Note: the PDK is modified. The flow below ran on ASAP7 with modified .lib files, in which the cells' delays, pin capacitances and power were randomly rescaled. The results are therefore not those of the original ASAP7. The other PDK files (.lef, .gds, wire RC) are unchanged.

==> src/rtl/vga_timing_gen.sv <==
// VGA raster timing generator with programmable pixel-clock divider and a
// four-way pattern source, driving the ADV7123 DAC pins on the DE2 board.
module vga_timing_gen #(
    parameter int   CLK_DIV  = 2,
    parameter int   H_ACTIVE = 640,
    parameter int   H_FP     = 16,
    parameter int   H_SYNC   = 96,
    parameter int   H_BP     = 48,
    parameter int   V_ACTIVE = 480,
    parameter int   V_FP     = 10,
    parameter int   V_SYNC   = 2,
    parameter int   V_BP     = 33,
    parameter logic HS_POL   = 1'b0,
    parameter logic VS_POL   = 1'b0,
    parameter int   CHK_LOG2 = 5,
    parameter int   COLOR_W  = 10
) (
    input  logic               clk50m,
    input  logic               rst,
    input  logic [1:0]         mode,
    input  logic [COLOR_W-1:0] ext_r,
    input  logic [COLOR_W-1:0] ext_g,
    input  logic [COLOR_W-1:0] ext_b,
    output logic [11:0]        pix_x,
    output logic [11:0]        pix_y,
    output logic               pix_req,
    output logic               frame_start,
    output logic               VGA_CLK,
    output logic               VGA_HS,
    output logic               VGA_VS,
    output logic               VGA_BLANK,
    output logic               VGA_SYNC,
    output logic [COLOR_W-1:0] VGA_R,
    output logic [COLOR_W-1:0] VGA_G,
    output logic [COLOR_W-1:0] VGA_B
);

    localparam int H_TOTAL = H_ACTIVE + H_FP + H_SYNC + H_BP;
    localparam int V_TOTAL = V_ACTIVE + V_FP + V_SYNC + V_BP;
    localparam int DW      = $clog2(CLK_DIV);
    localparam int BAR_W   = H_ACTIVE / 8;

    logic [DW-1:0]      dcnt;
    logic [DW-1:0]      dcnt_nxt;
    logic               pe;
    logic [11:0]        hcnt;
    logic [11:0]        vcnt;
    logic               h_wrap;
    logic               v_wrap;
    logic               first_px;
    logic [11:0]        bar_pos;
    logic [2:0]         bar_idx;
    logic [1:0]         mode_q;
    logic [1:0]         mode_eff;
    logic               hs_on;
    logic               vs_on;
    logic               chk;
    logic [COLOR_W-1:0] src_r;
    logic [COLOR_W-1:0] src_g;
    logic [COLOR_W-1:0] src_b;

    assign pe       = (dcnt == DW'(CLK_DIV - 1));
    assign dcnt_nxt = pe ? '0 : dcnt + 1'b1;

    // VGA_CLK follows the next divider state so it falls as new pixel data
    // lands and rises mid-pixel, centring the DAC setup window.
    always_ff @(posedge clk50m) begin
        if (rst) begin
            dcnt    <= '0;
            VGA_CLK <= 1'b0;
        end else begin
            dcnt    <= dcnt_nxt;
            VGA_CLK <= (dcnt_nxt >= DW'(CLK_DIV / 2));
        end
    end

    assign h_wrap   = (hcnt == 12'(H_TOTAL - 1));
    assign v_wrap   = (vcnt == 12'(V_TOTAL - 1));
    assign first_px = (hcnt == 12'd0) && (vcnt == 12'd0);

    always_ff @(posedge clk50m) begin
        if (rst) begin
            hcnt    <= '0;
            vcnt    <= '0;
            bar_pos <= '0;
            bar_idx <= '0;
            mode_q  <= '0;
        end else if (pe) begin
            hcnt <= h_wrap ? 12'd0 : hcnt + 12'd1;
            if (h_wrap)
                vcnt <= v_wrap ? 12'd0 : vcnt + 12'd1;
            if (h_wrap) begin
                bar_pos <= '0;
                bar_idx <= '0;
            end else if (bar_pos == 12'(BAR_W - 1)) begin
                bar_pos <= '0;
                bar_idx <= bar_idx + 3'd1;
            end else begin
                bar_pos <= bar_pos + 12'd1;
            end
            if (first_px)
                mode_q <= mode;
        end
    end

    assign pix_x    = hcnt;
    assign pix_y    = vcnt;
    assign pix_req  = ({1'b0, hcnt} < 13'(H_ACTIVE)) && ({1'b0, vcnt} < 13'(V_ACTIVE));
    assign hs_on    = ({1'b0, hcnt} >= 13'(H_ACTIVE + H_FP)) &&
                      ({1'b0, hcnt} <  13'(H_ACTIVE + H_FP + H_SYNC));
    assign vs_on    = ({1'b0, vcnt} >= 13'(V_ACTIVE + V_FP)) &&
                      ({1'b0, vcnt} <  13'(V_ACTIVE + V_FP + V_SYNC));
    // The first pixel of a frame already uses the newly sampled mode.
    assign mode_eff = first_px ? mode : mode_q;
    assign chk      = hcnt[CHK_LOG2] ^ vcnt[CHK_LOG2];
    assign VGA_SYNC = 1'b0;

    always_comb begin
        src_r = '0;
        src_g = '0;
        src_b = '0;
        case (mode_eff)
            2'd1: begin
                src_r = {COLOR_W{~bar_idx[1]}};
                src_g = {COLOR_W{~bar_idx[2]}};
                src_b = {COLOR_W{~bar_idx[0]}};
            end
            2'd2: begin
                src_r = {COLOR_W{chk}};
                src_g = {COLOR_W{chk}};
                src_b = {COLOR_W{chk}};
            end
            2'd3: begin
                src_r = ext_r;
                src_g = ext_g;
                src_b = ext_b;
            end
            default: begin
                src_r = '0;
                src_g = '0;
                src_b = '0;
            end
        endcase
    end

    always_ff @(posedge clk50m) begin
        if (rst) begin
            VGA_HS      <= ~HS_POL;
            VGA_VS      <= ~VS_POL;
            VGA_BLANK   <= 1'b0;
            VGA_R       <= '0;
            VGA_G       <= '0;
            VGA_B       <= '0;
            frame_start <= 1'b0;
        end else begin
            frame_start <= pe && h_wrap && v_wrap;
            if (pe) begin
                VGA_HS    <= hs_on ? HS_POL : ~HS_POL;
                VGA_VS    <= vs_on ? VS_POL : ~VS_POL;
                VGA_BLANK <= pix_req;
                VGA_R     <= pix_req ? src_r : '0;
                VGA_G     <= pix_req ? src_g : '0;
                VGA_B     <= pix_req ? src_b : '0;
            end
        end
    end

endmodule

==> config.mk <==
export PLATFORM = asap7
export DESIGN_NAME = vga_timing_gen
export DESIGN_NICKNAME = d
export VERILOG_FILES = /design/src/rtl/vga_timing_gen.sv
export SDC_FILE = /design/constraint.sdc
export NUM_CORES = 1
export LEC_CHECK = 0
export ABC_AREA = 1
export BC_NLDM_LIB_FILES = /design/modified/asap7sc7p5t_AO_RVT_FF_nldm_211120.lib /design/modified/asap7sc7p5t_INVBUF_RVT_FF_nldm_220122.lib /design/modified/asap7sc7p5t_OA_RVT_FF_nldm_211120.lib /design/modified/asap7sc7p5t_SIMPLE_RVT_FF_nldm_211120.lib /design/modified/asap7sc7p5t_SEQ_RVT_FF_nldm_220123.lib
export BUFFER_PORTS_ARGS = -buffer_cell BUFx3_ASAP7_75t_R
export CAP_MARGIN = 20
export CORE_MARGIN = 1
export CORE_UTILIZATION = 45
export CORNER = BC
export DETAILED_ROUTE_END_ITERATION = 10
export PLACE_DENSITY = 0.78
export SYNTH_ARGS = -nofsm -noshare
export SYNTH_HDL_FRONTEND = slang
export SYNTH_SLANG_ARGS = --single-unit
==> constraint.sdc <==
# times in ps, capacitances in fF
create_clock -name clk50m -period 419 [get_ports clk50m]
set_input_delay 83.8 -clock clk50m [delete_from_list [all_inputs] [get_ports clk50m]]
set_output_delay 83.8 -clock clk50m [all_outputs]
set_load 2 [all_outputs]
==> asap7_excerpts/config.mk <==
# Excerpt of asap7/config.mk
# A value set with ?= is a default, which the design's own settings replace.
export DONT_USE_CELLS          = *x1p*_ASAP7* *xp*_ASAP7*
export DONT_USE_CELLS          += SDF* ICG*
export PLACE_DENSITY ?= 0.60
export MIN_ROUTING_LAYER       ?= M2
export MIN_CLK_ROUTING_LAYER   ?= M4
export MAX_ROUTING_LAYER       ?= M7
==> asap7_excerpts/tech.lef <==
# Excerpt of asap7/lef/asap7_tech_1x_201209.lef
LAYER M2
  TYPE ROUTING ;
  DIRECTION HORIZONTAL ;
  WIDTH 0.018 ;
  PITCH 0.045 0.036 ;
END M2
LAYER M3
  TYPE ROUTING ;
  DIRECTION VERTICAL ;
  PITCH 0.036 ;
  WIDTH 0.018 ;
END M3
LAYER M4
  TYPE ROUTING ;
  DIRECTION HORIZONTAL ;
  PITCH 0.048 ;
  WIDTH 0.024 ;
END M4
LAYER M5
  TYPE ROUTING ;
  DIRECTION VERTICAL ;
  PITCH 0.048 ;
  WIDTH 0.024 ;
END M5
LAYER M6
  TYPE ROUTING ;
  DIRECTION HORIZONTAL ;
  PITCH 0.064 ;
  WIDTH 0.032 ;
END M6
LAYER M7
  TYPE ROUTING ;
  DIRECTION VERTICAL ;
  PITCH 0.064 ;
  WIDTH 0.032 ;
  TYPE ROUTING ;
  DIRECTION VERTICAL ;
END M7
# Excerpt of asap7/lef/asap7sc7p5t_28_R_1x_220121a.lef
SITE asap7sc7p5t
  CLASS CORE ;
  SIZE 0.054 BY 0.270 ;
END asap7sc7p5t
==> asap7_excerpts/setRC.tcl <==
# Excerpt of asap7/setRC.tcl
# Resistance in kohm and capacitance in fF, per um of wire. Final timing uses extracted values instead.
set_layer_rc -layer M2 -resistance 4.62311E-02 -capacitance 1.84542E-01
set_layer_rc -layer M3 -resistance 3.63251E-02 -capacitance 1.53955E-01
set_layer_rc -layer M4 -resistance 2.03083E-02 -capacitance 1.89434E-01
set_layer_rc -layer M5 -resistance 1.93005E-02 -capacitance 1.71593E-01
set_layer_rc -layer M6 -resistance 1.18619E-02 -capacitance 1.76146E-01
set_layer_rc -layer M7 -resistance 1.25311E-02 -capacitance 1.47030E-01
set_wire_rc -signal -resistance 3.23151E-02 -capacitance 1.73323E-01
set_wire_rc -clock -resistance 5.13971E-02 -capacitance 1.44549E-01
==> asap7_excerpts/modified/cells.lib <==
/* modified .lib (not the original values) */
/* An excerpt, not the whole library; the values are the modified ones that the flow read. Cells:
   for some kinds of gate, the type with the most instances after synthesis of run 1. Some cells of
   the worst setup path after layout of run 1 are included. Some of that path's arcs have their
   delay table, with only the index points near the path's slews and loads. The other tables are
   samples, cut to their first index points. All files have the units and conditions of the first.
   Everything else is left out. */
/* /design/modified/asap7sc7p5t_AO_RVT_FF_nldm_211120.lib (modified) */
library (asap7sc7p5t_AO_RVT_FF_nldm_211120) {
  delay_model : table_lookup;
  capacitive_load_unit (1,ff);
  leakage_power_unit : "1pW";
  time_unit : "1ps";
  voltage_unit : "1V";
  nom_voltage : 0.77;
  lu_table_template (delay_template_7x7_x1) {
    variable_1 : input_net_transition;
    variable_2 : total_output_net_capacitance;
  }
  cell (AO21x1_ASAP7_75t_R) {
    area : 0.08748;
    leakage_power () {
      value : 73.8136;
    }
    pin (Y) {
      direction : output;
      function : "(A1 * A2) + (B)";
      timing () {
        related_pin : "A1";
        timing_sense : positive_unate;
        timing_type : combinational;
        cell_rise (delay_template_7x7_x1) {
          index_1 ("5, 10, 20");
          index_2 ("0.72, 1.44, 2.88");
          values ( \
            "13.413, 15.8874, 20.3195", \
            "14.3681, 16.8465, 21.2727", \
            "15.9493, 18.4731, 22.9464" \
          );
        }
      }
    }
    pin (A1) {
      direction : input;
      capacitance : 0.489806;
    }
    pin (A2) {
      direction : input;
      capacitance : 0.500997;
    }
    pin (B) {
      direction : input;
      capacitance : 0.501226;
    }
  }
}
/* /design/modified/asap7sc7p5t_INVBUF_RVT_FF_nldm_220122.lib (modified) */
library (asap7sc7p5t_INVBUF_RVT_FF_nldm_211120) {
  lu_table_template (delay_template_7x7_x1) {
    variable_1 : input_net_transition;
    variable_2 : total_output_net_capacitance;
  }
  power_lut_template (power_template_7x7_x1) {
    variable_1 : input_transition_time;
    variable_2 : total_output_net_capacitance;
  }
  cell (BUFx2_ASAP7_75t_R) {
    area : 0.0729;
    leakage_power () {
      value : 82.6297;
    }
    pin (Y) {
      direction : output;
      function : "A";
    }
    pin (A) {
      direction : input;
      capacitance : 0.421241;
    }
  }
  cell (BUFx3_ASAP7_75t_R) {
    area : 0.08748;
    pin (Y) {
      direction : output;
      function : "A";
      timing () {
        related_pin : "A";
        timing_sense : positive_unate;
        timing_type : combinational;
        cell_rise (delay_template_7x7_x1) {
          index_1 ("10, 20, 40");
          index_2 ("23.04, 46.08");
          values ( \
            "33.9206, 54.7182", \
            "36.6648, 57.4781", \
            "40.4519, 61.2763" \
          );
        }
      }
    }
    pin (A) {
      direction : input;
      capacitance : 0.506264;
    }
  }
  cell (INVx1_ASAP7_75t_R) {
    area : 0.04374;
    leakage_power () {
      value : 20.8744;
    }
    pin (Y) {
      direction : output;
      function : "!A";
      timing () {
        related_pin : "A";
        timing_sense : negative_unate;
        timing_type : combinational;
        cell_rise (delay_template_7x7_x1) {
          index_1 ("5, 10, 20");
          index_2 ("0.72, 1.44");
          values ( \
            "6.58952, 9.09509", \
            "8.46473, 11.2287", \
            "11.1185, 14.7899" \
          );
        }
      }
      internal_power () {
        related_pin : "A";
        rise_power (power_template_7x7_x1) {
          index_1 ("5, 10, 20");
          index_2 ("0.72, 1.44, 2.88");
          values ( \
            "0.220121, 0.226704, 0.232106", \
            "0.211939, 0.215901, 0.219911", \
            "0.214797, 0.216345, 0.217636" \
          );
        }
      }
    }
    pin (A) {
      direction : input;
      capacitance : 0.492276;
    }
  }
}
/* /design/modified/asap7sc7p5t_OA_RVT_FF_nldm_211120.lib (modified) */
library (asap7sc7p5t_OA_RVT_FF_nldm_211120) {
  lu_table_template (delay_template_7x7_x1) {
    variable_1 : input_net_transition;
    variable_2 : total_output_net_capacitance;
  }
  cell (OAI21x1_ASAP7_75t_R) {
    area : 0.11664;
    leakage_power () {
      value : 72.3439;
    }
    pin (Y) {
      direction : output;
      function : "(!A1 * !A2) + (!B)";
      timing () {
        related_pin : "A2";
        timing_sense : negative_unate;
        timing_type : combinational;
        cell_rise (delay_template_7x7_x1) {
          index_1 ("10, 20, 40, 80");
          index_2 ("0.72, 1.44, 2.88");
          values ( \
            "9.23679, 11.2366, 15.1322", \
            "11.1534, 13.4377, 17.6492", \
            "13.9331, 16.7225, 21.6022", \
            "18.0888, 21.544, 27.5645" \
          );
        }
      }
    }
    pin (A1) {
      direction : input;
      capacitance : 0.892231;
    }
    pin (A2) {
      direction : input;
      capacitance : 0.776822;
    }
    pin (B) {
      direction : input;
      capacitance : 0.992801;
    }
  }
}
/* /design/modified/asap7sc7p5t_SIMPLE_RVT_FF_nldm_211120.lib (modified) */
library (asap7sc7p5t_SIMPLE_RVT_FF_nldm_250407) {
  lu_table_template (delay_template_7x7) {
    variable_1 : input_net_transition;
    variable_2 : total_output_net_capacitance;
  }
  power_lut_template (power_template_7x7) {
    variable_1 : input_transition_time;
    variable_2 : total_output_net_capacitance;
  }
  cell (AND3x1_ASAP7_75t_R) {
    area : 0.08748;
    cell_leakage_power : 34.8204;
    leakage_power () {
      value : 34.8204;
    }
    pin (Y) {
      direction : output;
      function : "(A * B * C)";
    }
    pin (A) {
      direction : input;
      capacitance : 0.653322;
    }
    pin (B) {
      direction : input;
      capacitance : 0.612447;
    }
    pin (C) {
      direction : input;
      capacitance : 0.645417;
    }
  }
  cell (AND3x4_ASAP7_75t_R) {
    area : 0.20412;
    pin (Y) {
      direction : output;
      function : "(A * B * C)";
      timing () {
        related_pin : "A";
        timing_sense : positive_unate;
        timing_type : combinational;
        cell_fall (delay_template_7x7) {
          index_1 ("10, 20");
          index_2 ("2.88, 5.76");
          values ( \
            "16.6162, 18.7992", \
            "19.577, 21.7564" \
          );
        }
      }
    }
    pin (A) {
      direction : input;
      capacitance : 1.08526;
    }
    pin (B) {
      direction : input;
      capacitance : 1.04071;
    }
    pin (C) {
      direction : input;
      capacitance : 1.07619;
    }
  }
  cell (NAND2x1_ASAP7_75t_R) {
    area : 0.08748;
    cell_leakage_power : 32.8603;
    leakage_power () {
      value : 32.8603;
    }
    pin (Y) {
      direction : output;
      function : "(!A) + (!B)";
    }
    pin (A) {
      direction : input;
      capacitance : 1.11135;
    }
    pin (B) {
      direction : input;
      capacitance : 1.11297;
    }
  }
  cell (NAND2x2_ASAP7_75t_R) {
    area : 0.1458;
    pin (Y) {
      direction : output;
      function : "(!A) + (!B)";
      timing () {
        related_pin : "B";
        timing_sense : negative_unate;
        timing_type : combinational;
        cell_rise (delay_template_7x7) {
          index_1 ("20, 40, 80, 160");
          index_2 ("1.44, 2.88");
          values ( \
            "13.1197, 16.7246", \
            "17.3772, 22.0629", \
            "23.7444, 29.9258", \
            "33.5895, 41.574" \
          );
        }
      }
    }
    pin (A) {
      direction : input;
      capacitance : 2.16206;
    }
    pin (B) {
      direction : input;
      capacitance : 2.28841;
    }
  }
  cell (NOR3x1_ASAP7_75t_R) {
    area : 0.16038;
    cell_leakage_power : 24.2433;
    leakage_power () {
      value : 24.2433;
    }
    pin (Y) {
      direction : output;
      function : "(!A * !B * !C)";
      timing () {
        related_pin : "B";
        timing_sense : negative_unate;
        timing_type : combinational;
        cell_fall (delay_template_7x7) {
          index_1 ("80, 160");
          index_2 ("0.72, 1.44");
          values ( \
            "19.1252, 22.4696", \
            "25.5876, 29.8133" \
          );
        }
      }
      internal_power () {
        related_pin : "C";
        rise_power (power_template_7x7) {
          index_1 ("5, 10, 20");
          index_2 ("0.72, 1.44, 2.88");
          values ( \
            "2.25089, 2.25808, 2.26146", \
            "2.23379, 2.24248, 2.25151", \
            "2.2207, 2.22707, 2.23416" \
          );
        }
      }
    }
    pin (A) {
      direction : input;
      capacitance : 1.27735;
    }
    pin (B) {
      direction : input;
      capacitance : 1.24288;
    }
    pin (C) {
      direction : input;
      capacitance : 1.20791;
    }
  }
  cell (OR4x1_ASAP7_75t_R) {
    area : 0.10206;
    cell_leakage_power : 30.0476;
    leakage_power () {
      value : 30.0476;
    }
    pin (Y) {
      direction : output;
      function : "(A) + (B) + (C) + (D)";
      timing () {
        related_pin : "A";
        timing_sense : positive_unate;
        timing_type : combinational;
        cell_rise (delay_template_7x7) {
          index_1 ("5, 10, 20");
          index_2 ("0.72, 1.44, 2.88");
          values ( \
            "12.0829, 14.5777, 19.2565", \
            "13.8094, 16.3072, 20.9996", \
            "16.1892, 18.7368, 23.4692" \
          );
        }
      }
    }
    pin (A) {
      direction : input;
      capacitance : 0.46642;
    }
    pin (B) {
      direction : input;
      capacitance : 0.435688;
    }
    pin (C) {
      direction : input;
      capacitance : 0.434757;
    }
    pin (D) {
      direction : input;
      capacitance : 0.447615;
    }
  }
  cell (TIELOx1_ASAP7_75t_R) {
    area : 0.04374;
    cell_leakage_power : 0.959251;
    leakage_power () {
      value : 0.959251;
    }
    pin (L) {
      direction : output;
      function : "0";
    }
  }
  cell (XOR2x2_ASAP7_75t_R) {
    area : 0.16038;
    cell_leakage_power : 69.3968;
    leakage_power () {
      value : 69.3968;
    }
    pin (Y) {
      direction : output;
      function : "(A * !B) + (!A * B)";
      timing () {
        related_pin : "A";
        timing_sense : non_unate;
        timing_type : combinational;
        cell_rise (delay_template_7x7) {
          index_1 ("5, 10, 20");
          index_2 ("1.44, 2.88, 5.76");
          values ( \
            "35.4411, 39.4075, 46.1596", \
            "37.6923, 41.6651, 48.4159", \
            "41.6076, 45.5837, 52.3387" \
          );
        }
      }
    }
    pin (A) {
      direction : input;
      capacitance : 0.716995;
    }
    pin (B) {
      direction : input;
      capacitance : 0.778853;
    }
  }
}
/* /design/modified/asap7sc7p5t_SEQ_RVT_FF_nldm_220123.lib (modified) */
library (asap7sc7p5t_SEQ_RVT_FF_nldm_220123) {
  lu_table_template (delay_template_7x7) {
    variable_1 : input_net_transition;
    variable_2 : total_output_net_capacitance;
  }
  power_lut_template (passive_power_template_7x1) {
    variable_1 : input_transition_time;
  }
  cell (DFFHQNx1_ASAP7_75t_R) {
    area : 0.2916;
    leakage_power () {
      value : 73.842;
    }
    pin (QN) {
      direction : output;
      function : "IQN";
      timing () {
        related_pin : "CLK";
        timing_sense : non_unate;
        timing_type : rising_edge;
        cell_fall (delay_template_7x7) {
          index_1 ("10, 20, 40");
          index_2 ("2.88, 5.76, 11.52");
          values ( \
            "38.7855, 46.7586, 60.0452", \
            "41.2244, 49.2001, 62.514", \
            "44.7523, 52.7279, 66.0324" \
          );
        }
      }
    }
    pin (CLK) {
      direction : input;
      capacitance : 0.52201;
      internal_power () {
        when : "(!D * !QN)";
        fall_power (passive_power_template_7x1) {
          index_1 ("5, 10");
          values ( \
            "1.42338, 1.41189" \
          );
        }
      }
    }
    pin (D) {
      direction : input;
      capacitance : 0.62135;
    }
    ff (IQN,IQNN) {
      clocked_on : "CLK";
      next_state : "!D";
    }
  }
}
The following results are with the modified .lib, not the original.
Word-level counts from Yosys, hierarchy flattened
Index checks and enable logic that the tools add are counted.
- multiplexer cells: 16
- $add $sub $neg: 5
- eq/ne operators: 6
- bitwise logic cells: 4
- $lt $le $gt $ge: 7
- reduce and logical (&&, ||, !) cells: 11
- operators by type and width (cell ; number):
    $pmux 10 s3 ; 3
    $mux 12 ; 4
    $add 12x1->12 const B ; 3
    $mux 10 ; 3
    $eq 12x10->1 const B ; 2
    $logic_not 12->1 ; 2
    $lt 12x10->1 const B ; 2
    $lt 12x9->1 const B ; 2
    $eq 12x7->1 const B ; 1
    $ge 12x10->1 const B ; 1
    $ge 12x9->1 const B ; 1
    $logic_and 1x1->1 ; 6
    $mux 3 ; 2
    $eq 2x2->1 const B ; 2
    $reduce_and 2->1 ; 2
    $add 3x1->3 const B ; 1
    $mux 1 ; 3
    $not 1->1 ; 3
    $eq 2x1->1 const B ; 1
    $mux 2 ; 1
    $reduce_bool 2->1 ; 1
    $add 1x1->1 const B ; 1
    $ge 1x1->1 const B ; 1
    $xor 1x1->1 ; 1
- register bits: 77
- bits of input ports: 34
- output and inout port bits: 61
- word-level logic and storage cells: 63

Longest topological paths before layout
Gate-level depths: netlist of run 1.
- depth after elaboration: 6
- mapped depth: 11
- mapped depth without buffers: 10

Least setup slack after synthesis of run 1
No wires, ideal clock.
- kind: input -> register
- start: in rst
- end: reg hcnt[6] (netlist: pix_x[6])
- setup time: 13.6 ps
- data required time: 405.4 ps
- data arrival time: 181.9 ps
- cell stages on the path: 5
- setup slack: 223.5 ps
- buffers on the path: 2
- path through: BUFx2 INVx1 BUFx2 OA21x2 OA21x2
- RTL lines (element ; RTL line ; text):
    start: declaration ; 19 ; input logic rst,
    end signal: assignment ; 89 ; hcnt <= h_wrap ? 12'd0 : hcnt + 12'd1;
    end: declaration ; 46 ; logic [11:0] hcnt;

Final worst setup path of run 1
- start: reg hcnt[5] (netlist: pix_x[5])
- end: reg VGA_R[5]
- word-level cells in the longest chain between the ends: 6
- elaborated cells on any way between the ends: 11
- classes of those cells: order compare (1); eq/ne (3); mux (3); bitwise (1); reduce/logical (3)
- ends and longest elaborated chain (element ; RTL line ; text):
    $logic_not 12->1 ; 79 ; assign first_px = (hcnt == 12'd0) && (vcnt == 12'd0);
    $logic_and 1x1->1 ; 79 ;
    $mux 2 ; - ;
    $eq 2x2->1 or $eq 2x1->1 (tied branches) ; 122 ; case (mode_eff)
    $pmux 10 s3 ; 122 ;
    $mux 10 * ; 161 ; VGA_R <= pix_req ? src_r : '0;
    end signal: assignment ; 161 ;
    end: declaration ; 33 ; output logic [COLOR_W-1:0] VGA_R,
Every way passes the cells marked *; elsewhere a longest branch is shown, timed or not.
A chain may end at the register's enable or synchronous reset.

Use of the excerpt's cells after synthesis of run 1
- instances and area (cell type ; number ; total area (um2)):
    INVx1 ; 142 ; 6.211
    DFFHQNx1 ; 76 ; 22.162
    AND3x1 ; 66 ; 5.774
    NOR3x1 ; 62 ; 9.944
    OAI21x1 ; 36 ; 4.199
    AO21x1 ; 15 ; 1.312
    NAND2x1 ; 15 ; 1.312
    BUFx2 ; 15 ; 1.094
    AND3x4 ; 4 ; 0.816
    XOR2x2 ; 4 ; 0.642
    NAND2x2 ; 4 ; 0.583
    OR4x1 ; 1 ; 0.102
    BUFx3 ; 1 ; 0.087
    TIELOx1 ; 1 ; 0.044
    other types (23) ; 144 ; 15.746
    total ; 586 ; 70.028

Worst setup path after layout of run 1, arc by arc
Extracted parasitics: loads include the wires, and delays are computed at the effective capacitance, not at the whole load.
- kind: register -> register
- launch clock arrival: 46.7 ps
- arc by arc (cell type ; pins ; edges ; input wire delay (ps) ; slew at the input (ps) ; load capacitance (fF) ; cell delay (ps) ; output arrival (ps)):
    DFFHQNx1 ; CLK -> QN ; rise -> fall ; 0.0 ; 19.1 ; 6.93 ; 51.5 ; 98.2
    NAND2x2 ; B -> Y ; fall -> rise ; 0.4 ; 40.8 ; 2.75 ; 21.7 ; 120.3
    NOR2x2 ; A -> Y ; rise -> fall ; 0.2 ; 24.7 ; 1.83 ; 11.1 ; 131.6
    AND3x4 ; A -> Y ; fall -> fall ; 0.2 ; 11.7 ; 2.79 ; 17.0 ; 148.7
    AND2x4 ; B -> Y ; fall -> fall ; 0.3 ; 7.8 ; 4.17 ; 13.5 ; 162.5
    NOR2x2 ; B -> Y ; fall -> rise ; 0.3 ; 8.2 ; 2.05 ; 7.2 ; 170.0
    NOR2x2 ; B -> Y ; rise -> fall ; 0.2 ; 11.0 ; 46.71 ; 44.0 ; 214.2
    NOR2x1 ; A -> Y ; fall -> rise ; 2.7 ; 127.7 ; 0.53 ; 13.5 ; 230.4
    BUFx3 ; A -> Y ; rise -> rise ; 0.0 ; 19.2 ; 40.53 ; 42.3 ; 272.7
    NOR3x1 ; B -> Y ; rise -> fall ; 20.5 ; 112.5 ; 1.11 ; 23.8 ; 317.0
    OAI21x1 ; A2 -> Y ; fall -> rise ; 0.2 ; 25.7 ; 0.70 ; 11.9 ; 329.1
- data arrival time: 329.1 ps
- data required time: 455.1 ps
- setup slack: 126.0 ps

The following results are with the modified .lib, not the original.
==> reports/summary.txt, run 1 <==
Run status: complete, no violations
DR DRC count: 0
Post-synthesis sequential area ratio: 0.316
Core area: 151 µm²
Die area: 209 µm²
Mapped Area: 70.0 µm²
FP Rows: 45
Startpoint types: flip-flop
Layout Nets: 698
Clock Sinks: 76
Post_cts resized: 0
Initial Utilization: 0.464
Final setup fails: 0
Syn_area_per_cell: 0.120 µm²
Final worst path period share: 0.699
R2R Path End: VGA_R[5]$_SDFFE_PP0P_
Setup TNS: 0 ps
Overall power: 1.03 mW
Kind of critical path: reg2reg
Leakage dissipation: 33.0 nW
Die H: 14.5 µm
IO buf count: 93
Worst path max stage delay: 51 ps
Cell Area, Placed: 77.8 µm²
Hold Path Cell Cnt: 1
Hold Buf Count CTS: 0
Bufs on Longest Clock Path: 2
Net Count, Synth: 620
CP max FO: 33
Synth warn: 1
IO Count: 95
Wire per inst: 1.78 µm
Worst Path Arrival: 329 ps
Final wirelength: 1.35 mm
Seq cells post-synth: 76
Required time worst endpoint: 455 ps
Fillers: 770
Fraction of layout cells with a size suffix above 1: 0.287
HP Start: VGA_VS$_SDFFE_PP1P_
DP Wirelength: 999 µm
Async SR Flop Fraction: 0
Top_reg_cell synth: DFFHQNx1
CP top delay family: simple AND/OR/NAND/NOR gates
Root Buffer: BUFx4
FF-to-FF path depth: 10
GRT Util Overall: 0.0803
Overflow after GRT: 0
Fmax achieved: 3410 MHz
Largest net degree at the start of global routing: 36
CP bufs+invs: 1
Max-slew headroom at the worst pin: 0.503
Hold Path Sink: VGA_VS$_SDFFE_PP1P_
R2r setup slk: 126 ps
Peak VDD IR: 4180 µV
First-pass GRT wire length: 2.18 mm
Critical-path cell list: NAND2x2, NOR2x2, AND3x4, AND2x4, NOR2x2, NOR2x2, NOR2x1, BUFx3, NOR3x1, OAI21x1
Pwr dens: 12800 nW/µm²
Slowest CP cell: DFFHQNx1
Die Wd: 14.5 µm
CP most frequent cell: NOR2x2
Slew Limit Fails: 0
Layout area overhead: 14.8%
H-tree levels: 3
Drt pass-1 iters: 3
Setup Skew: 3.14 ps
CTS tree: done
Post-CTS Setup Bufs: 0
CTS buffer count: 9
CP Capture Type: flip-flop
Vias in the first global route: 4692
Origin of the critical flop-to-flop path: pix_x[5]$_SDFFE_PP0P_
Clock transition at the registers of the reported paths: 19 ps
Mapped Cells: 586
Worst-margin pin slew: 159 ps
Hold Fails Final Rpt: 0
Vias per Instance: 6.49
DRT iter0 DRCs: 93
Post-synthesis cell type count: 37
Design area: 80.4 µm²
Number of max-cap violations: 0
ANT nets after route: 0
Vias: 4929
Insertion delay to the later sink of the worst-skew pair: 48 ps
Dpl ws: 133 ps
GP Congestion: 0.563
Final WS setup: 126 ps
Tmin final: 293 ps
Hold Crit Class: reg2reg
Antenna diode count: 0
RSZ-0062 raised after global routing: no
==> placed cells by master (no fill, tap or decap), drive strengths merged <==
master and count:
NAND3 1, OAI22 2, NOR3 65, AND5 3
AND3 70, AO21 15, AOI211 4, OAI21 36
DFFHQN 76, AND4 11, TIELO 1, NAND2 19
CKINVDC 1, AOI22 1, BUF 109, OA21 17
OA22 1, OR4 1, INV 158, NOR2 41
XOR2 4, OA211 2, AOI21 7, AND2 24
==> cell families after synthesis <==
family / synth area share
AOI/OAI and AO/OA: 0.137
DFF: 0.316
and+or+nand+nor: 0.389
xor gates and xnor gates: 0.00916
other: 0.000625
buffers and inverters: 0.148
==> state kept, by name, indices dropped and copies added (netlist names) <==
| register | cells |
|---|---|
| VGA_B | 10 |
| pix_y | 12 |
| VGA_VS | 1 |
| bar_pos | 12 |
| frame_start | 1 |
| VGA_G | 10 |
| VGA_CLK | 1 |
| VGA_BLANK | 1 |
| bar_idx | 3 |
| VGA_R | 10 |
| pix_x | 12 |
| VGA_HS | 1 |
| mode_q | 2 |
==> synth_stat cells, drive strengths merged, types with 2 or more instances <==
master / number / area, µm²
INV: 155 / 7.09
DFFHQN: 76 / 22.2
AND3: 70 / 6.59
NOR3: 65 / 10.8
NOR2: 41 / 3.94
OAI21: 36 / 4.20
BUF: 30 / 3.31
AND2: 24 / 2.22
NAND2: 19 / 1.90
OA21: 17 / 1.74
AO21: 15 / 1.31
AND4: 11 / 1.14
AOI21: 7 / 0.816
AOI211: 4 / 0.700
XOR2: 4 / 0.642
AND5: 3 / 0.350
OA211: 2 / 0.233
OAI22: 2 / 0.292
==> cell type report <==
cell class / count / area, µm² / share of cell area
flip-flops and latches: 76 / 22.2 / 0.276
well taps: 90 / 2.62 / 0.0327
multi-input cells: 324 / 37.4 / 0.466
tie cells: 1 / 0.0437 / 0.000544
inverters: 155 / 7.09 / 0.0882
repair buffers: 97 / 8.49 / 0.106
clock inverters: 4 / 0.627 / 0.00780
clock buffers: 12 / 1.91 / 0.0238
==> worst max path at each step <==
stage,startpoint,end,depth (start not counted)
after global routing,pix_x[5]$_SDFFE_PP0P_,VGA_R[2]$_SDFFE_PP0P_,10
after global placement,pix_x[5]$_SDFFE_PP0P_,VGA_R[2]$_SDFFE_PP0P_,10
final,pix_x[5]$_SDFFE_PP0P_,VGA_R[5]$_SDFFE_PP0P_,10
after floorplan,rst,pix_x[6]$_SDFFE_PP0P_,5
after CTS,pix_x[5]$_SDFFE_PP0P_,VGA_R[2]$_SDFFE_PP0P_,10
after detailed placement,pix_x[5]$_SDFFE_PP0P_,VGA_R[5]$_SDFFE_PP0P_,10
==> routing by layer <==
| layer | global-route usage | up-vias | wire (µm) |
|---|---|---|---|
| M1 | - | 1991 | - |
| M2 | 0.184 | 2611 | 515 |
| M3 | 0.155 | 269 | 645 |
| M4 | 0.0257 | 58 | 144 |
| M5 | 0.0267 | 0 | 48 |
| M6 | 0 | 0 | 0 |
| M7 | 0 | - | 0 |
==> power breakdown <==
group	internal, mW	total, mW	switching, mW
logic	0.0840	0.153	0.0687
clock network	0.207	0.312	0.105
registers	0.557	0.561	0.00341
==> metrics by stage <==
step | instances | utilization | hold slack (ps)
after floorplan | 586 | - | 31.4
after global placement | 743 | 0.516 | 32.7
after detailed placement | 743 | 0.516 | 32.6
after CTS | 759 | 0.533 | 33.0
after global routing | 759 | 0.533 | 34.2
final | 759 | 0.533 | 33.0
No activity file was read; power rests on OpenSTA's default activity.
==> run 2: changes to the inputs <==
clock period = 280 ps   (was 419 ps; I/O delays follow)
The following results are with the modified .lib, not the original.
==> run 2 against run 1 <==
Net effect:
- sequential power grew 50%
- sequential share of layout area is essentially flat
- flip-flop and latch count is the same
- worst hold slack lost 3.0 ps
- routed wire length shrank 0.59%
- non-clock buffer count grew 6
- via count grew 0.26%
- critical endpoint is now pix_req
- highest routed layer unchanged
==> reports/summary.txt, run 2 (synthesis gave the netlist of run 1 again) <==
Vias: 4942 (+0.26%)
Fillers: 754 (-2.1%)
First-pass GRT wire length: 2.19 mm (+0.50%)
Vias per Instance: 6.47 (-0.39%)
Tmin final: 238 ps
Setup Skew: 2.92 ps (-0.223 ps)
Antenna diode count: 0 (unchanged)
FF-to-FF path depth: 10 (unchanged)
Max-slew headroom at the worst pin: 0.749 (+0.246)
M3 WL: 628 µm (-2.6%)
IO buf count: 93 (unchanged)
CP max FO: 4 (-88%)
FP Rows: 45 (unchanged)
Leakage dissipation: 33.4 nW (+0.98%)
Multi-input logic area: 37.4 µm² (unchanged)
CTS tree: done
Design area: 80.5 µm² (+0.11%)
IO Count: 95 (unchanged)
Worst Path Arrival: 182 ps (-147 ps)
HP Start: rst
Required time worst endpoint: 224 ps (-231 ps)
Overflow after GRT: 0 (unchanged)
CTS buffer count: 9 (unchanged)
Hold Fails Final Rpt: 0 (unchanged)
Worst-margin pin slew: 80.3 ps (-78.7 ps)
Overall power: 1.47 mW (+43%)
ANT nets after route: 0 (unchanged)
Layout area overhead: 14.9%
Final wirelength: 1.35 mm (-0.59%)
Post_cts resized: 0 (unchanged)
Cell Area, Placed: 78.5 µm² (+0.90%)
Initial Utilization: 0.464 (unchanged)
Clock transition at the registers of the reported paths: 19 ps (about the same)
Part of the power in the clock network: 0.271 (-0.033)
Most frequent cells in the layout: INVx1, BUFx3, DFFHQNx1
Hold Path Cell Cnt: 2 (+1)
Wire per inst: 1.76 µm (-1.2%)
Final setup fails: 0 (unchanged)
Vias in the first global route: 4726 (+0.72%)
Fraction of layout cells with a size suffix above 1: 0.292 (+0.00529)
Die Wd: 14.5 µm (unchanged)
Hold Buf Count CTS: 0 (unchanged)
Routed wl M4: 134 µm (-6.9%)
Switching Fraction: 0.174 (+0.00112)
CP Capture Type: primary output
RSZ-0062 raised after global routing: no
DRT iter0 DRCs: 118 (+27%)
Bufs on Longest Clock Path: 2 (unchanged)
R2r setup slk: 44 ps (-82 ps)
Core area: 151 µm² (unchanged)
Run status: complete, no violations
Number of max-cap violations: 0 (unchanged)
H-tree levels: 3 (unchanged)
Startpoint types: flip-flop
Setup TNS: 0 ps (unchanged)
Drt pass-1 iters: 6 (+3)
Critical-path cell list: INVx4, AND4x1, INVx1, AND5x1, BUFx3
GRT Util Overall: 0.0804 (+0.0000972)
Largest net degree at the start of global routing: 35 (-2.8%)
Reg area: 22.2 µm² (unchanged)
Die H: 14.5 µm (unchanged)
Root Buffer: BUFx4
Layout Nets: 704 (+0.86%)
GP Congestion: 0.546 (-2.9%)
Logic pwr share: 0.159 (+0.010)
Hold Crit Class: in2reg
NetSw: 256 µW (+44%)
Post-CTS Setup Bufs: 0 (unchanged)
Origin of the critical flop-to-flop path: pix_x[5]$_SDFFE_PP0P_
DP Wirelength: 1.03 mm (+3.0%)
DR DRC count: 0 (unchanged)
Part of the power in registers: 0.571 (+0.024)
Slew Limit Fails: 0 (unchanged)
Dpl ws: 50.8 ps (-82.3 ps)
Commonest non-fill, non-tap cell in the layout: INVx1
Pint: 1.22 mW (+43%)
R2R Path End: VGA_R[7]$_SDFFE_PP0P_
Pwr dens: 18300 nW/µm² (+43%)
Clock Sinks: 76 (unchanged)
Insertion delay to the later sink of the worst-skew pair: 47 ps (about the same)
Die area: 209 µm² (unchanged)
Kind of critical path: reg2out
Fmax achieved: 4210 MHz
Peak VDD IR: 5200 µV (+24%)
Slowest CP cell: DFFHQNx1
M2 WL: 530 µm (+2.9%)
Worst path max stage delay: 51 ps (about the same)
Final worst path period share: 0.849
Final WS setup: 42.3 ps (-83.7 ps)
Finished Core Util: 0.533 (+0.000580)
Hold Path Sink: bar_idx[2]$_SDFFE_PP0P_
[run 2: cell types whose count changed in the layout (fill, tap and decap cells not counted)]
cell / delta
BUFx12: +1
BUFx6f: +3
BUFx5: -1
BUFx3: +3
INVx6: -1
BUFx24: -1
INVx3: +2
CKINVDCx5p33: -1
[run 2: how the worst max path moves through the flow]
stage                                 from                     to  slack (ps)
finish               pix_y[5]$_SDFFE_PP0P_                pix_req          42
global route         pix_y[5]$_SDFFE_PP0P_                pix_req          35
CTS                  pix_y[5]$_SDFFE_PP0P_                pix_req          41
detailed placement   pix_x[5]$_SDFFE_PP0P_  VGA_B[2]$_SDFFE_PP0P_          51
global placement    pix_y[11]$_SDFFE_PP0P_  VGA_B[4]$_SDFFE_PP0P_          56
floorplan           pix_x[11]$_SDFFE_PP0P_  VGA_B[0]$_SDFFE_PP0P_          85
[run 2: per-stage QoR]
step           hold slack (ps)  instances
4_1_cts                   29.9        764
2_1_floorplan             31.4        586
6_report                  30.1        764
3_5_place_dp              32.6        749
5_1_grt                   30.1        764
3_3_place_gp              32.7        749
[run 2: layout make-up]
cell class	count	share of cell area
clock buffers	11	0.0198
well taps	90	0.0326
multi-input cells	324	0.465
repair buffers	103	0.114
inverters	155	0.0881
flip-flops and latches	76	0.275
clock inverters	4	0.00417
tie cells	1	0.000544
[run 2: layer usage]
layer	part of all wire	vias to the layer above	GRT usage
M7	0	-	0
M6	0	0	0
M5	0.039	0	0.0285
M4	0.10	60	0.0217
M3	0.47	288	0.156
M2	0.39	2592	0.186
M1	-	2002	-
[run 2: power by group through the flow]
stage | combinational [mW] | sequential [mW] | clock, mW
floorplan | 0.187 | 0.871 | 0
global placement | 0.231 | 0.871 | 0
detailed placement | 0.234 | 0.871 | 0
CTS | 0.234 | 0.841 | 0.399
global route | 0.243 | 0.840 | 0.413
finish | 0.233 | 0.840 | 0.398
[run 2: critical path, delay by kind of cell (launching register included)]
family,cells,cell delay [ps]
AND/OR/NAND/NOR,2,45
flip-flops,1,51
buffers and inverters,3,39
==> run 3: changes to the inputs <==
PLACE_DENSITY = 0.8   (was 0.78)
clock period = 195 ps   (was 280 ps; I/O delays follow)
The following results are with the modified .lib, not the original.
==> run 3 against run 2 <==
Net effect:
- the flow now finishes with violations (setup timing)
- cell count up 9.2%
- total power up 46%
- sequential power up 44%
- utilization up 7.0 points
- routed wire length up 18%
- worst hold slack worse by 23 ps
- sequential share of layout area down 3.2 points
- critical endpoint unchanged
- largest power group unchanged
==> reports/summary.txt, run 3 (synthesis gave the netlist of run 1 again) <==
Run status: finished with violations
Failing checks: setup timing
Vias: 5339 (+8.0%)
Logic pwr share: 0.209 (+0.050)
Most frequent cells in the layout: BUFx3, INVx1, DFFHQNx1
Slew Limit Fails: 0 (unchanged)
DRT iter0 DRCs: 73 (-38%)
Root Buffer: BUFx4
Number of max-cap violations: 0 (unchanged)
Final wirelength: 1.58 mm (+18%)
Pint: 1.76 mW (+45%)
IO buf count: 93 (unchanged)
M3 Use GR: 0.182 (+0.0264)
Hold Crit Class: in2reg
Clock transition at the registers of the reported paths: 17 ps (-2 ps)
IO Count: 95 (unchanged)
Inst Count DP: 791 (+5.6%)
First-pass GRT wire length: 2.38 mm (+8.8%)
Overflow after GRT: 0 (unchanged)
Global-route M2 utilization: 0.193 (+0.00625)
FP Rows: 45 (unchanged)
Vias in the first global route: 5094 (+7.8%)
Insertion delay to the later sink of the worst-skew pair: 47 ps (about the same)
Peak VDD IR: 6740 µV (+30%)
Switching Fraction: 0.182 (+0.00790)
Final cell count without fillers: 834 (+9.2%)
Clock Sinks: 76 (unchanged)
Part of the power in the clock network: 0.229 (-0.042)
Worst Path Arrival: 174 ps (-8 ps)
Dpl ws: -0.171 ps (-51.0 ps)
Die H: 14.5 µm (unchanged)
Core area: 151 µm² (unchanged)
Bufs on Longest Clock Path: 2 (unchanged)
Die Wd: 14.5 µm (unchanged)
Initial Utilization: 0.464 (unchanged)
CP max FO: 5 (+1)
Drt pass-1 iters: 3 (-3)
GP Congestion: 0.560 (+2.4%)
Fmax achieved: 4700 MHz
NetSw: 391 µW (+53%)
CTS buffer count: 9 (unchanged)
Antenna diode count: 0 (unchanged)
Fillers: 699 (-7.3%)
Part of the power in registers: 0.562 (-0.009)
H-tree levels: 3 (unchanged)
GRT Util Overall: 0.0878 (+0.00738)
Worst-margin pin slew: 75.8 ps (-4.50 ps)
Multi-input logic area: 40.4 µm² (+8.0%)
Tmin final: 213 ps
Startpoint types: flip-flop
Vias per Instance: 6.40 (-1.0%)
Final worst path period share: 1.09
Largest net degree at the start of global routing: 35 (unchanged)
Required time worst endpoint: 156 ps (-68 ps)
GR peak layer: M2
Kind of critical path: reg2out
RSZ-0062 raised after global routing: yes
Reg area: 22.2 µm² (unchanged)
Leakage dissipation: 44.1 nW (+32%)
Max-slew headroom at the worst pin: 0.763 (+0.0141)
Hold Fails Final Rpt: 0 (unchanged)
Fraction of layout cells with a size suffix above 1: 0.388 (+0.0962)
Commonest non-fill, non-tap cell in the layout: BUFx3
Wire per inst: 1.90 µm (+7.7%)
Final WS setup: -17.9 ps (-60.2 ps)
Layout area overhead: 29.9%
DR DRC count: 0 (unchanged)
Die area: 209 µm² (unchanged)
DP Wirelength: 1.10 mm (+7.2%)
ANT nets after route: 0 (unchanged)
CTS tree: done
CP Capture Type: primary output
Setup Skew: 2.74 ps (-0.176 ps)
Layout Nets: 775 (+10%)
Final setup fails: 31 (+31)
M4 Track Usage GR: 0.0289 (+0.00717)
Pwr dens: 23600 nW/µm² (+29%)
run 3: cell count changes in the layout (fill, tap and decap cells not counted), moves of 2 or more:
cell / change
INVx3: -2
NOR3x2: +19
BUFx5: +2
NOR2x2: +2
BUFx4f: +3
BUFx6f: +14
INVx1: -2
NOR2x1: -2
BUFx3: +47
INVx2: +2
NOR3x1: -17
BUFx12f: +3
run 3: worst paths after layout:
check | from | endpoint | slack (ps) | cells after the start
worst max-delay path | pix_x[9]$_SDFFE_PP0P_ | pix_req | -18 | 5
worst min-delay path | rst | bar_idx[2]$_SDFFE_PP0P_ | 7 | 2
worst max register to register | pix_x[10]$_SDFFE_PP0P_ | VGA_R[5]$_SDFFE_PP0P_ | -14 | 12
worst min register to register | VGA_VS$_SDFFE_PP1P_ | VGA_VS$_SDFFE_PP1P_ | 33 | 1
run 3: per-layer routing:
layer,vias to the layer above,routed length (µm)
M7,-,0
M6,0,0
M5,0,45
M4,56,160
M3,324,820
M2,2830,554
M1,2129,-
run 3: through the flow:
step	setup TNS, ps	total power [mW]	area (µm²)	hold slack [ps]	utilization
floorplan	0	1.52	70.1	31.4	-
global placement	0	1.61	82.7	34.0	0.548
detailed placement	-0.171	1.61	82.7	33.8	0.548
CTS	-270	2.12	88.0	6.04	0.583
global route	-543	2.18	91.0	4.49	0.603
finish	-307	2.15	91.0	6.59	0.603
run 3: critical path, cell delays in order, from the launching register on:
cell and delay, ps:
DFFHQNx1 38, BUFx3 18, NOR2x1 15, INVx1 12, AND5x1 29, BUFx3 16
run 3: what timing repair did:
action                                  CTS  global route
hold buffers                              0             0
gates resized for setup                  24            28
pin swaps                                16            11
gates cloned                              4             4
setup buffers                            15             6
endpoints found under the setup margin    8            34
run 3: layout make-up:
cell class / instances / area share
multi-input cells: 326 / 0.444
repair buffers: 172 / 0.187
clock buffers: 12 / 0.0152
clock inverters: 2 / 0.00208
inverters: 155 / 0.0784
flip-flops and latches: 76 / 0.244
tie cells: 1 / 0.000481
well taps: 90 / 0.0289
run 3: power by group through the flow:
stage	clock [mW]	combinational, mW	sequential (mW)
3_3_place_gp	0	0.356	1.25
4_1_cts	0.492	0.415	1.21
6_report	0.492	0.450	1.21
2_1_floorplan	0	0.269	1.25
3_5_place_dp	0	0.360	1.25
5_1_grt	0.511	0.464	1.21
